`src/rtl/shift_reg_n.sv`:
```
// shift_reg_n: WIDTH-bit universal shift register with serial/parallel I/O,
// a direction flag, a shift counter and a one-cycle frame_done pulse that
// fires after WIDTH same-direction shift/rotate operations.
// Optional feature macro: SHIFT_REG_N_ROTATE_EN (modes 100/101 rotate when
// defined, hold when undefined).
module shift_reg_n #(
   parameter int unsigned      WIDTH     = 8,
   parameter logic [WIDTH-1:0] RESET_VAL = '0
) (
   input  logic             clk,
   input  logic             rst,
   input  logic             en,
   input  logic [2:0]       mode,
   input  logic             sin,
   input  logic [WIDTH-1:0] d,
   output logic [WIDTH-1:0] q,
   output logic [WIDTH-1:0] qb,
   output logic             sout,
   output logic             frame_done
);

   localparam int unsigned    CW      = (WIDTH > 2) ? $clog2(WIDTH) : 1;
   localparam logic [CW-1:0]  CNT_MAX = CW'(WIDTH - 1);

   localparam logic [2:0] MODE_HOLD = 3'b000;
   localparam logic [2:0] MODE_SHL  = 3'b001;
   localparam logic [2:0] MODE_SHR  = 3'b010;
   localparam logic [2:0] MODE_LOAD = 3'b011;
   localparam logic [2:0] MODE_ROL  = 3'b100;
   localparam logic [2:0] MODE_ROR  = 3'b101;
   localparam logic [2:0] MODE_CLR  = 3'b110;

   logic [WIDTH-1:0] r_q;
   logic             r_dir;      // 0 = left, 1 = right
   logic [CW-1:0]    r_cnt;
   logic             r_frame_done;

   logic [WIDTH-1:0] w_q_nxt;
   logic             w_dir_nxt;
   logic [CW-1:0]    w_cnt_nxt;
   logic             w_done_nxt;
   logic             w_is_shift;
   logic             w_op_dir;

   // Decode the requested operation and compute next state.
   always_comb begin
      w_q_nxt    = r_q;
      w_dir_nxt  = r_dir;
      w_cnt_nxt  = r_cnt;
      w_done_nxt = 1'b0;
      w_is_shift = 1'b0;
      w_op_dir   = 1'b0;

      if (en) begin
         case (mode)
            MODE_SHL: begin
               w_q_nxt    = {r_q[WIDTH-2:0], sin};
               w_is_shift = 1'b1;
               w_op_dir   = 1'b0;
            end
            MODE_SHR: begin
               w_q_nxt    = {sin, r_q[WIDTH-1:1]};
               w_is_shift = 1'b1;
               w_op_dir   = 1'b1;
            end
            MODE_LOAD: begin
               w_q_nxt   = d;
               w_cnt_nxt = '0;
            end
`ifdef SHIFT_REG_N_ROTATE_EN
            MODE_ROL: begin
               w_q_nxt    = {r_q[WIDTH-2:0], r_q[WIDTH-1]};
               w_is_shift = 1'b1;
               w_op_dir   = 1'b0;
            end
            MODE_ROR: begin
               w_q_nxt    = {r_q[0], r_q[WIDTH-1:1]};
               w_is_shift = 1'b1;
               w_op_dir   = 1'b1;
            end
`endif
            MODE_CLR: begin
               w_q_nxt   = RESET_VAL;
               w_cnt_nxt = '0;
            end
            MODE_HOLD: ;
            default: ;  // 111 hold; 100/101 hold when rotate is not built in
         endcase
      end

      // A direction change restarts the frame with the current op counted.
      if (w_is_shift) begin
         w_dir_nxt = w_op_dir;
         if (w_op_dir == r_dir) begin
            if (r_cnt == CNT_MAX) begin
               w_cnt_nxt  = '0;
               w_done_nxt = 1'b1;
            end else begin
               w_cnt_nxt = r_cnt + CW'(1);
            end
         end else begin
            w_cnt_nxt = CW'(1);
         end
      end
   end

   // State registers with synchronous active-high reset.
   always_ff @(posedge clk) begin
      if (rst) begin
         r_q          <= RESET_VAL;
         r_dir        <= 1'b0;
         r_cnt        <= '0;
         r_frame_done <= 1'b0;
      end else begin
         r_q          <= w_q_nxt;
         r_dir        <= w_dir_nxt;
         r_cnt        <= w_cnt_nxt;
         r_frame_done <= w_done_nxt;
      end
   end

   assign q          = r_q;
   assign qb         = ~r_q;
   assign sout       = r_dir ? r_q[0] : r_q[WIDTH-1];
   assign frame_done = r_frame_done;

endmodule

```
`config.mk`:
```
export PLATFORM = asap7
export DESIGN_NAME = shift_reg_n
export DESIGN_NICKNAME = d
export VERILOG_FILES = /design/src/rtl/shift_reg_n.sv
export SDC_FILE = /design/constraint.sdc
export NUM_CORES = 1
export LEC_CHECK = 0
export BUFFER_PORTS_ARGS = -buffer_cell BUFx2_ASAP7_75t_R
export CORE_MARGIN = 1
export CORE_UTILIZATION = 35
export CORNER = BC
export CTS_BUF_LIST = BUFx8_ASAP7_75t_R BUFx16f_ASAP7_75t_R
export DETAILED_ROUTE_END_ITERATION = 10
export HOLD_SLACK_MARGIN = 12.0
export PLACE_DENSITY = 0.61
export SLEW_MARGIN = 15
export SYNTH_ARGS = -nofsm -noshare
export SYNTH_HDL_FRONTEND = slang
export SYNTH_SLANG_ARGS = --single-unit
```
`constraint.sdc`:
```
# times in ps, capacitances in fF
create_clock -name clk -period 120 [get_ports clk]
set_input_delay 18 -clock clk [delete_from_list [all_inputs] [get_ports clk]]
set_output_delay 18 -clock clk [all_outputs]
set_load 5 [all_outputs]
```
== Word level (Yosys, flattened, before mapping) ==
Cells that the tools add are included.

* Register bits: 13
* Bits in latches: 0
* Memory bits (writable): 0
* Bits in read-only memories: 0
* Input bits: 15
* Output and inout bits: 18
* Logic and storage cells: 34
* Memories: 0

* $add $sub $neg: 1
* Multiply operators: 0
* Div/mod/pow operators: 0
* Order comparisons: 0
* Equal/unequal tests: 6
* Shift-type cells: 0
* Muxes and demuxes: 12
* Bitwise operators: 3
* Reductions and logical operators: 8

{| class="wikitable"
|+ Operators with widths
! operator !! count
|-
| $pmux 8 s4 || 1
|-
| $mux 3 || 5
|-
| $not 8->8 || 1
|-
| $eq 3x2->1 const B || 2
|-
| $eq 3x3->1 const B || 2
|-
| $mux 1 || 6
|-
| $reduce_and 2->1 || 2
|-
| $reduce_bool 2->1 || 2
|-
| $reduce_bool 4->1 || 1
|-
| $reduce_or 2->1 || 2
|-
| $add 3x1->3 const B || 1
|-
| $eq 3x1->1 const B || 1
|-
| $reduce_or 3->1 || 1
|-
| $not 1->1 || 2
|-
| $eq 1x1->1 || 1
|}

== Logic depth before layout (Yosys ltp) ==
Gate-level depths: netlist of the first run.

* Depth after elaboration: 6
* Mapped depth: 7
* Gate-level depth less buffers: 5

== Worst setup path after synthesis of the first run ==
Ideal clock, no wire load.

* Path type: register -> register
* From: register r_q[2], in the netlist q[2]
* To: register r_q[1], in the netlist q[1]
* Setup time: 15.2 ps
* Data arrival time: 137.5 ps
* Required time: 104.8 ps
* Setup slack: -32.7 ps
* Cell stages (with the launch flop): 5
* Path buffers: 0
* Clock period less this slack: 152.7 ps
* Cell sequence: DFFHQNx1 > INVx1 > AO21x1 > AO221x1 > AND3x2

* Longest elaborated chain between the ends: 1

{| class="wikitable"
|+ RTL lines
! element !! line !! RTL
|-
| start: declaration || 33 || <nowiki>logic [WIDTH-1:0] r_q;</nowiki>
|-
| start signal: assignment || 115 || <nowiki>r_q <= w_q_nxt;</nowiki>
|-
| $pmux 8 s4 || 55 || <nowiki>case (mode)</nowiki>
|}

Every way passes these cells.
A chain may end at the register's enable or synchronous reset.

== Final worst setup path of the first run ==
* From: register r_dir
* To: register r_cnt[2]

* Longest elaborated chain between the ends: 3

{| class="wikitable"
|+ RTL lines
! element !! line !! RTL
|-
| start: declaration || 34 || <nowiki>logic r_dir;</nowiki>
|-
| start signal: assignment || 116 || <nowiki>r_dir <= w_dir_nxt;</nowiki>
|-
| $eq 1x1->1 || 94 || <nowiki>if (w_op_dir == r_dir) begin</nowiki>
|-
| $mux 3 || 94 ||
|-
| $mux 3 || 92 || <nowiki>if (w_is_shift) begin</nowiki>
|-
| end signal: assignment || 117 || <nowiki>r_cnt <= w_cnt_nxt;</nowiki>
|-
| end: declaration || 35 || <nowiki>logic [CW-1:0] r_cnt;</nowiki>
|}

Every way passes these cells.

==> summary.txt, run 1 <==
STA
  • Fin. max-slew vios: 0
  • Final hold vios: 0
  • Setup TNS: -194 ps
  • Worst Max-Slew Pin Slew: 34.0 ps
  • Final WS setup: -22.5 ps
  • Final Skew: 0.863 ps
  • Tmin final: 142 ps
  • Period utilization: 119%
  • Max Clk Rate: 7.02 GHz
  • Final setup vio count: 19
  • Worst slew margin: 89.4%
  • RSZ-0062 raised after global routing: true

Power and ir drop
  • Overall power: 0.585 mW
  • VDD IR max: 7.45 mV
  • Leakage: 16.1 nW
  • PD cells: 27,900 nW/um2

Die
  • Effective utilization at floorplan: 36.0%
  • Core area: 35.6 um2
  • IO Pins: 33
  • Die width: 8.05 um
  • Die H: 8.05 um
  • Number of core rows: 22
  • Die area: 64.8 um2

Final layout
  • Fill cells: 196
  • Area Growth Syn to Fin: 63.6%
  • Final nets: 183
  • Share of cells above drive strength 1: 73.7%
  • Antenna cells: 0

Clock network
  • Worst skew pair latency: 33 ps
  • Clk sinks: 13
  • Clock buffer depth: 2
  • Clk slew on worst S/H paths: 9 ps
  • CTS H-tree depth: 1
  • Clock root buffer master: BUFx8
  • CTS buffer count: 3
  • CTS tree: built

Setup path
  • CP Cell Sequence: BUFx6f > BUFx4f > NAND2x1 > OA21x2 > OA211x2 > AND3x2
  • Worst Setup End Kind: register
  • Kind of critical path: register to register
  • Critical path's slowest cell: DFFHQNx1
  • WP data required: 145 ps
  • Worst Setup Start Kind: register
  • Worst endpoint data arrival time: 167 ps
  • Worst-path maximum fanout: 7
  • Worst path max stage delay: 37 ps

Synthesis
  • Mapped Area: 12.8 um2
  • Avg Cell Area, Syn: 0.127 um2
  • Top cells by area, synth: DFFHQNx1, NAND2x1, AO221x1, OA21x2, AND3x2
  • Ys async rst share: 0%
  • Top FF cell, synth: DFFHQNx1
  • Cell taking the most area after synthesis: DFFHQNx1
  • Flops & latches, synth: 13
  • Top-area cell type share of the netlist area: 29.6%
  • Top-count cell post-synth: NAND2x1
  • Mapped Cells: 101
  • Top cells by count, synth: NAND2x1, DFFHQNx1, INVx1
  • Register area share after synthesis: 29.6%
  • Mapped Nets: 116
  • Unique masters post-synth: 29
  • Syn. warnings: 1

Global routing
  • Largest net degree at the start of global routing: 12
  • Total grt overflow: 0
  • Vias in the first global route: 1,152
  • Tot GR Track Use: 5.78%
  • First-pass GRT wire length: 480 um

Routing
  • DR vias: 1,176
  • Drt pass-1 iters: 2
  • WL/cell: 1.45 um
  • Vias per inst: 5.57
  • Drt total wl: 306 um
  • ANT nets after route: 0
  • Initial DRC Count: 38
  • # DRC: 0

Placed design
  • RePlAce Congestion: 0.493
  • Count of input and output buffers: 32
  • Post-detail-place hpwl: 232 um

Worst hold path
  • HP Class: primary input to register

Run status
  • Failing checks: setup timing
  • Status: complete, but fails checks

Flow run
  • Max-Cap Viols: 0
## where the power goes
group	internal (mW)	switching [mW]	leakage, nW
registers	0.180	0.0107	2.46
clock network	0.115	0.0585	0.473
logic	0.122	0.0990	13.2
total	0.416	0.168	16.1
## routing by layer
layer / global-route usage (%) / up-vias / routed length (um)
M7: 0 / - / 0
M6: 0 / 0 / 0
M5: 2.97 / 0 / 15
M4: 1.76 / 23 / 23
M3: 12.1 / 64 / 152
M2: 11.3 / 603 / 114
M1: - / 486 / -
## cell families after synthesis
logic type | synth area share, %
DFF | 29.6
and+or+nand+nor | 25.9
AOI/OAI and AO/OA | 29.8
xor gates and xnor gates | 1.25
buffers and inverters | 13.4
## worst max-delay path, delay by kind of cell, from the launching register on
| kind | cells | cell delay, ps |
|---|---|---|
| AOI/OAI and AO/OA | 2 | 35 |
| and+or+nand+nor | 2 | 29 |
| buffers and inverters | 2 | 34 |
| DFF | 1 | 37 |
## worst paths after layout
kind	cells past startpoint	slack [ps]	endpoint	startpoint
worst max-delay path	6	-22	r_cnt[2]	r_dir
worst max register to register	6	-22	r_cnt[2]	r_dir
worst min register to register	2	49	r_cnt[2]	r_cnt[2]
worst min-delay path	4	17	r_cnt[0]	rst
## repair_timing
action,4_1_cts,5_1_grt
gates cloned,0,0
hold endpoints to repair,2,0
setup buffers,8,5
setup endpoints to repair,20,24
gates resized for setup,46,3
pin swaps,1,3
hold buffers,3,0
## cell usage in the layout, fill, tap and decap left out, drive strengths merged
master / netlist / layout
OR3: 3 / 3
OAI21: 3 / 3
AOI211: 1 / 1
OR4: 1 / 1
AND3: 9 / 9
OAI22: 1 / 1
XNOR2: 1 / 1
INV: 15 / 16
DFFHQN: 13 / 13
OA21: 7 / 7
AO21: 5 / 5
BUF: 5 / 70
AO222: 3 / 3
AO221: 5 / 5
OA211: 5 / 5
OA22: 1 / 1
OR2: 1 / 1
NOR2: 1 / 1
NAND2: 15 / 15
AND2: 6 / 6
## area by class of cell
cell class              instances  area, um2  share of cell area [%]
clock buffers                   3      0.525                    2.51
clock inverters                 1     0.0437                   0.209
inverters                      15       1.06                    5.08
multi-input cells              68       7.41                    35.4
flip-flops and latches         13       3.91                    18.7
well taps                      44       1.28                    6.13
repair buffers                 67       6.71                    32.0
## registers in the layout (all words and copies together) (netlist names)
register / flops
frame_done: 1
r_dir: 1
r_cnt: 3
q: 8
## metrics by stage
stage	worst slack (ps)	util [%]	std cells	hold WS, ps	area, um2
6_report	-22.5	58.8	211	16.7	20.9
2_1_floorplan	-13.1	-	101	13.3	13.2
3_3_place_gp	-29.8	49.8	191	28.2	17.7
3_5_place_dp	-32.9	49.8	191	28.6	17.7
4_1_cts	-21.9	57.4	206	16.6	20.4
5_1_grt	-25.1	58.8	211	17.2	20.9
Power figures use the tool's default switching activity.
==> run 2: changes to the inputs <==
- CELL_PAD_IN_SITES_DETAIL_PLACEMENT: not set -> 0
- CELL_PAD_IN_SITES_GLOBAL_PLACEMENT: not set -> 1
- PLACE_DENSITY: 0.61 -> 0.76
==> run 2 against run 1 <==
  * The flow still finishes with violations (setup timing)
  * Clock power about the same
  * Flip-flop and latch count unchanged
  * Final area up 1.8%
  * Hold slack got worse by 0.89 ps
  * First-iteration DRC count down 39%
  * Via count up 3.5%
  * Sequential power is essentially flat
  * Cell count is 1.4% higher
  * Wire length fell by 0.65%
  * Non-clock buffer count up 3
  * Clock skew decreased by 0.071 ps
  * Count of clock-buffer cells in the layout stayed put
  * Critical path type is now register to primary output
  * Largest cell class unchanged
  * Highest routed layer unchanged
==> summary.txt, run 2 (synthesis gave the netlist of run 1 again) <==
Setup path
  • CP Cell Sequence: BUFx6f > NAND2x2 > OA21x2 > BUFx6f (was BUFx6f > BUFx4f > NAND2x1 > OA21x2 > OA211x2 > AND3x2)
  • FF-to-FF Start: r_dir (unchanged)
  • Worst Setup Start Kind: register (unchanged)
  • Kind of critical path: register to primary output (was register to register)
  • Critical path's slowest cell: DFFHQNx1 (unchanged)
  • WP data required: 102 ps (was 145 ps)
  • Worst path max stage delay: 37 ps (about the same)
  • Worst Setup End Kind: primary output (was register)
  • Worst-path maximum fanout: 3 (was 7)
  • CP dominant cell by count: BUFx6f
  • Worst endpoint data arrival time: 125 ps (was 167 ps)
  • CP startpoint: r_dir (unchanged)

Die
  • Core area: 35.6 um2 (unchanged)
  • Die width: 8.05 um (unchanged)
  • Number of core rows: 22 (unchanged)
  • Die area: 64.8 um2 (unchanged)
  • IO Pins: 33 (unchanged)
  • Effective utilization at floorplan: 36.0% (unchanged)
  • Die H: 8.05 um (unchanged)

Placed design
  • Count of input and output buffers: 32 (unchanged)
  • Post-detail-place hpwl: 231 um (was 232 um)
  • DP Worst Slack: -30.3 ps (was -32.9 ps)
  • RePlAce Congestion: 0.485 (was 0.493)

Worst hold path
  • HP Class: primary input to register (unchanged)
  • Hold_sp: rst (unchanged)

Power and ir drop
  • Leakage: 16.8 nW (was 16.1 nW)
  • Overall power: 0.592 mW (was 0.585 mW)
  • PD cells: 27,800 nW/um2 (was 27,900 nW/um2)
  • VDD IR max: 8.85 mV (was 7.45 mV)

Final layout
  • Area Growth Syn to Fin: 66.5% (was 63.6%)
  • Most common cell after layout, fill and taps aside: BUFx3 (unchanged)
  • Final core occ: 59.9% (was 58.8%)
  • Share of cells above drive strength 1: 74.1% (was 73.7%)
  • Number of flip-flops in the largest register: 8 (unchanged)
  • Most frequent cells in the layout: BUFx3, BUFx6f, BUFx2 (was BUFx3, BUFx2, BUFx6f)
  • Antenna cells: 0 (unchanged)
  • Final nets: 186 (was 183)
  • Fill cells: 196 (unchanged)

Routing
  • WL/cell: 1.42 um (was 1.45 um)
  • Drt pass-1 iters: 2 (unchanged)
  • DR vias: 1,217 (was 1,176)
  • Drt total wl: 304 um (was 306 um)
  • ANT nets after route: 0 (unchanged)
  • Vias per inst: 5.69 (was 5.57)
  • Initial DRC Count: 23 (was 38)
  • # DRC: 0 (unchanged)

Clock network
  • CTS H-tree depth: 1 (unchanged)
  • CTS tree: built (unchanged)
  • CTS buffer count: 3 (unchanged)
  • Clock root buffer master: BUFx8 (unchanged)
  • Clock buffer depth: 2 (unchanged)
  • Clk sinks: 13 (unchanged)
  • Clk slew on worst S/H paths: 10 ps (was 9 ps)
  • Worst skew pair latency: 33 ps (about the same)

STA
  • Worst Max-Slew Pin Slew: 32.7 ps (was 34.0 ps)
  • Setup TNS: -200 ps (was -194 ps)
  • Max Clk Rate: 6.98 GHz (was 7.02 GHz)
  • Worst slew margin: 89.8% (was 89.4%)
  • Final hold vios: 0 (unchanged)
  • Period utilization: 119% (about the same)
  • Tmin final: 143 ps (was 142 ps)
  • Fin. max-slew vios: 0 (unchanged)
  • RSZ-0062 raised after global routing: true (unchanged)
  • Final setup vio count: 22 (was 19)
  • Final WS setup: -23.3 ps (was -22.5 ps)
  • Final Skew: 0.792 ps (was 0.863 ps)

Global routing
  • Largest net degree at the start of global routing: 12 (unchanged)
  • Tot GR Track Use: 6.01% (was 5.78%)
  • Vias in the first global route: 1,244 (was 1,152)
  • Total grt overflow: 0 (unchanged)
  • First-pass GRT wire length: 504 um (was 480 um)

Run status
  • Status: complete, but fails checks (unchanged)
  • Failing checks: setup timing (unchanged)

Flow run
  • Max-Cap Viols: 0 (unchanged)
[run 2: power breakdown]
part / internal, mW / leakage [nW] / switching, mW
registers: 0.179 / 2.46 / 0.00984
clock network: 0.115 / 0.473 / 0.0596
logic: 0.128 / 13.8 / 0.101
[run 2: worst paths after layout]
kind	endpoint	slack (ps)	depth (start not counted)
min reg2reg	r_cnt[2]	49	2
max reg2reg	r_cnt[2]	-23	6
min	r_cnt[0]	16	4
max	sout	-23	4
[run 2: routing by layer]
layer / routed length (um) / global-route usage [%] / vias up / part of all wire (%)
M5: 20 / 3.11 / 0 / 6.6
M1: - / - / 492 / -
M4: 24 / 2.45 / 24 / 7.9
M7: 0 / 0 / - / 0
M2: 111 / 11.5 / 641 / 37
M6: 0 / 0 / 0 / 0
M3: 147 / 12.3 / 60 / 48
[run 2: area by class of cell]
class | count | area, um2 | area share [%]
Tap cell | 44 | 1.28 | 6.02
Inverter | 15 | 1.08 | 5.06
Sequential cell | 13 | 3.91 | 18.3
Multi-Input combinational cell | 68 | 7.41 | 34.7
Clock inverter | 1 | 0.0437 | 0.205
Clock buffer | 3 | 0.525 | 2.46
Timing Repair Buffer | 70 | 7.07 | 33.2
[run 2: critical path: cells and delay by family, from the launching register on]
kind | cells | cell delay (ps)
compound gates | 1 | 17
buf+inv | 2 | 29
flops | 1 | 37
simple gates | 1 | 7
[run 2: timing repair]
item	4_1_cts	5_1_grt
hold endpoints to repair	2	0
setup buffers	13	1
pin swaps	1	0
gates resized for setup	47	6
setup endpoints to repair	20	24
hold buffers	3	0
[run 2: stage by stage]
step / cell area (um2) / instances / hold slack [ps]
4_1_cts: 21.1 / 213 / 16.3
6_report: 21.3 / 214 / 15.8
3_3_place_gp: 17.9 / 193 / 28.1
5_1_grt: 21.3 / 214 / 17.5
3_5_place_dp: 17.9 / 193 / 28.3
2_1_floorplan: 13.2 / 101 / 13.3
==> run 3: changes to the inputs <==
- CELL_PAD_IN_SITES_DETAIL_PLACEMENT: 0 -> 2
- CELL_PAD_IN_SITES_GLOBAL_PLACEMENT: 1 -> 2
- CORE_UTILIZATION: 35 -> 31
- PLACE_DENSITY: 0.76 -> 0.79
- clock period: 120 -> 160 ps (I/O delays scaled with it)
==> run 3 against run 2 <==
  * The flow now finishes without violations
  * Hold slack improved by 2.1 ps
  * Critical path depth fell by 1
  * Count of clock-buffer cells in the layout did not move
  * Cell count fell by 11%
  * Clock skew rose by 0.078 ps
  * Via count fell by 11%
  * Critical endpoint unchanged
==> summary.txt, run 3 (synthesis gave the netlist of run 1 again) <==
Run status
  • Status: finished clean (was complete, but fails checks)

Routing
  • Drt total wl: 314 um (was 304 um)
  • ANT nets after route: 0 (unchanged)
  • DR vias: 1,081 (was 1,217)
  • WL/cell: 1.64 um (was 1.42 um)
  • Drt pass-1 iters: 4 (was 2)
  • Vias per inst: 5.66 (was 5.69)
  • # DRC: 0 (unchanged)
  • Initial DRC Count: 14 (was 23)

STA
  • Worst Max-Slew Pin Slew: 39.5 ps (was 32.7 ps)
  • Tmin final: 153 ps
  • Period utilization: 95.4%
  • Final setup vio count: 0 (was 22)
  • Final hold vios: 0 (unchanged)
  • Fin. max-slew vios: 0 (unchanged)
  • Final Skew: 0.870 ps (was 0.792 ps)
  • Max Clk Rate: 6.55 GHz
  • Worst slew margin: 87.6% (was 89.8%)
  • RSZ-0062 raised after global routing: false (was true)

Worst hold path
  • Hold path endpoint: r_cnt[0] (unchanged)
  • Hold_sp: en (was rst)
  • HP Class: primary input to register (unchanged)
  • Worst hold stages: 3 (was 4)

Final layout
  • Final nets: 161 (was 186)
  • Final core occ: 44.1% (was 59.9%)
  • Most common cell after layout, fill and taps aside: BUFx2 (was BUFx3)
  • Most frequent cells in the layout: BUFx2, NAND2x1, INVx1 (was BUFx3, BUFx6f, BUFx2)
  • Area occupied by multi-input gates: 7.29 um2 (was 7.41 um2)
  • Fin cells: 191 (was 214)
  • Antenna cells: 0 (unchanged)
  • Area Growth Syn to Fin: 36.2% (was 66.5%)
  • Share of cells above drive strength 1: 57.9% (was 74.1%)
  • Number of flip-flops in the largest register: 8 (unchanged)
  • Seq. cell area: 3.81 um2 (was 3.91 um2)
  • Fill cells: 279 (was 196)

Die
  • Die H: 8.43 um (was 8.05 um)
  • Core area: 39.6 um2 (was 35.6 um2)
  • Number of core rows: 23 (was 22)
  • Die area: 71.0 um2 (was 64.8 um2)
  • Die width: 8.43 um (was 8.05 um)
  • IO Pins: 33 (unchanged)
  • Effective utilization at floorplan: 32.4% (was 36.0%)

Setup path
  • RR Endpoint: r_cnt[0] (was r_cnt[2])
  • R2R cell count: 7 (was 6)
  • Worst-path maximum fanout: 4 (was 3)
  • FF-to-FF Start: r_dir (unchanged)
  • Worst endpoint data arrival time: 129 ps (was 125 ps)
  • Kind of critical path: register to primary output (unchanged)
  • Worst reg-to-reg setup slack: 9 ps (was -23 ps)
  • Worst Setup End Kind: primary output (unchanged)
  • WP data required: 136 ps (was 102 ps)
  • Worst Setup Start Kind: register (unchanged)

Global routing
  • Largest net degree at the start of global routing: 13 (was 12)
  • Tot GR Track Use: 5.57% (was 6.01%)
  • Total grt overflow: 0 (unchanged)
  • First-pass GRT wire length: 497 um (was 504 um)
  • Vias in the first global route: 1,140 (was 1,244)

Power and ir drop
  • Leakage: 11.0 nW (was 16.8 nW)
  • Overall power: 0.394 mW (was 0.592 mW)
  • VDD IR max: 7.22 mV (was 8.85 mV)
  • PD cells: 22,600 nW/um2 (was 27,800 nW/um2)

Clock network
  • Worst skew pair latency: 33 ps (about the same)
  • CTS H-tree depth: 1 (unchanged)
  • Clk sinks: 13 (unchanged)
  • Clock root buffer master: BUFx8 (unchanged)
  • CTS buffer count: 3 (unchanged)
  • Clock buffer depth: 2 (unchanged)
  • CTS tree: built (unchanged)
  • Clk slew on worst S/H paths: 10 ps (about the same)

Placed design
  • Count of input and output buffers: 32 (unchanged)
  • Post-detail-place hpwl: 259 um (was 231 um)
  • RePlAce Congestion: 0.487 (was 0.485)
  • Post-Place Cells: 183 (was 193)

Flow run
  • Max-Cap Viols: 0 (unchanged)
-- run 3: per-layer routing --
metal / vias up / GRT usage, % / wire length, um / share of wire (%)
M2: 564 / 10.9 / 115 / 37
M4: 22 / 2.04 / 23 / 7.3
M1: 442 / - / - / -
M7: - / 0 / 0 / 0
M3: 53 / 11.9 / 153 / 49
M5: 0 / 2.27 / 21 / 6.7
M6: 0 / 0 / 0 / 0
-- run 3: worst max-delay path: stages (launching register included) --
cell	delay, ps
DFFHQNx1	48
NAND2x1	13
OA21x2	16
BUFx2	19
-- run 3: area by class of cell --
cell class                 instances  area share (%)
tap                               46            7.69
clock buffer                       3            3.01
multi-input combinational         68            41.8
sequential                        13            21.8
timing repair buffer              45            20.7
clock inverter                     1           0.251
inverter                          15            4.77
-- run 3: metrics by stage --
step	TNS [ps]	hold slack, ps	instance area [um2]	worst slack [ps]
6_report	0	17.9	17.4	7.43
5_1_grt	0	18.8	17.4	4.06
4_1_cts	0	18.0	17.4	6.95
3_5_place_dp	-5.56	34.3	16.5	-2.07
3_3_place_gp	0	34.0	16.5	0.855
2_1_floorplan	0	19.3	12.8	7.29
-- run 3: worst max-delay path by stage --
stage                       start    to  slack (ps)
final                        q[7]  sout           7
after global routing         q[7]  sout           4
after CTS                    q[0]  sout           7
after detailed placement  mode[0]  q[5]          -2
after global placement    mode[0]  q[5]         0.9
after floorplan              q[2]  q[1]           7
-- run 3: repair_timing --
action	in CTS	in global routing
hold buffers	3	0
endpoints found under the hold margin	1	0
setup buffers	1	0
gates resized for setup	1	0
setup endpoints to repair	1	0
-- run 3: where the power goes --
group          switching, mW  total, mW  leakage [nW]  internal, mW
logic                 0.0637      0.122          8.36        0.0579
registers            0.00779      0.141          2.17         0.133
clock network         0.0455      0.132         0.473        0.0862
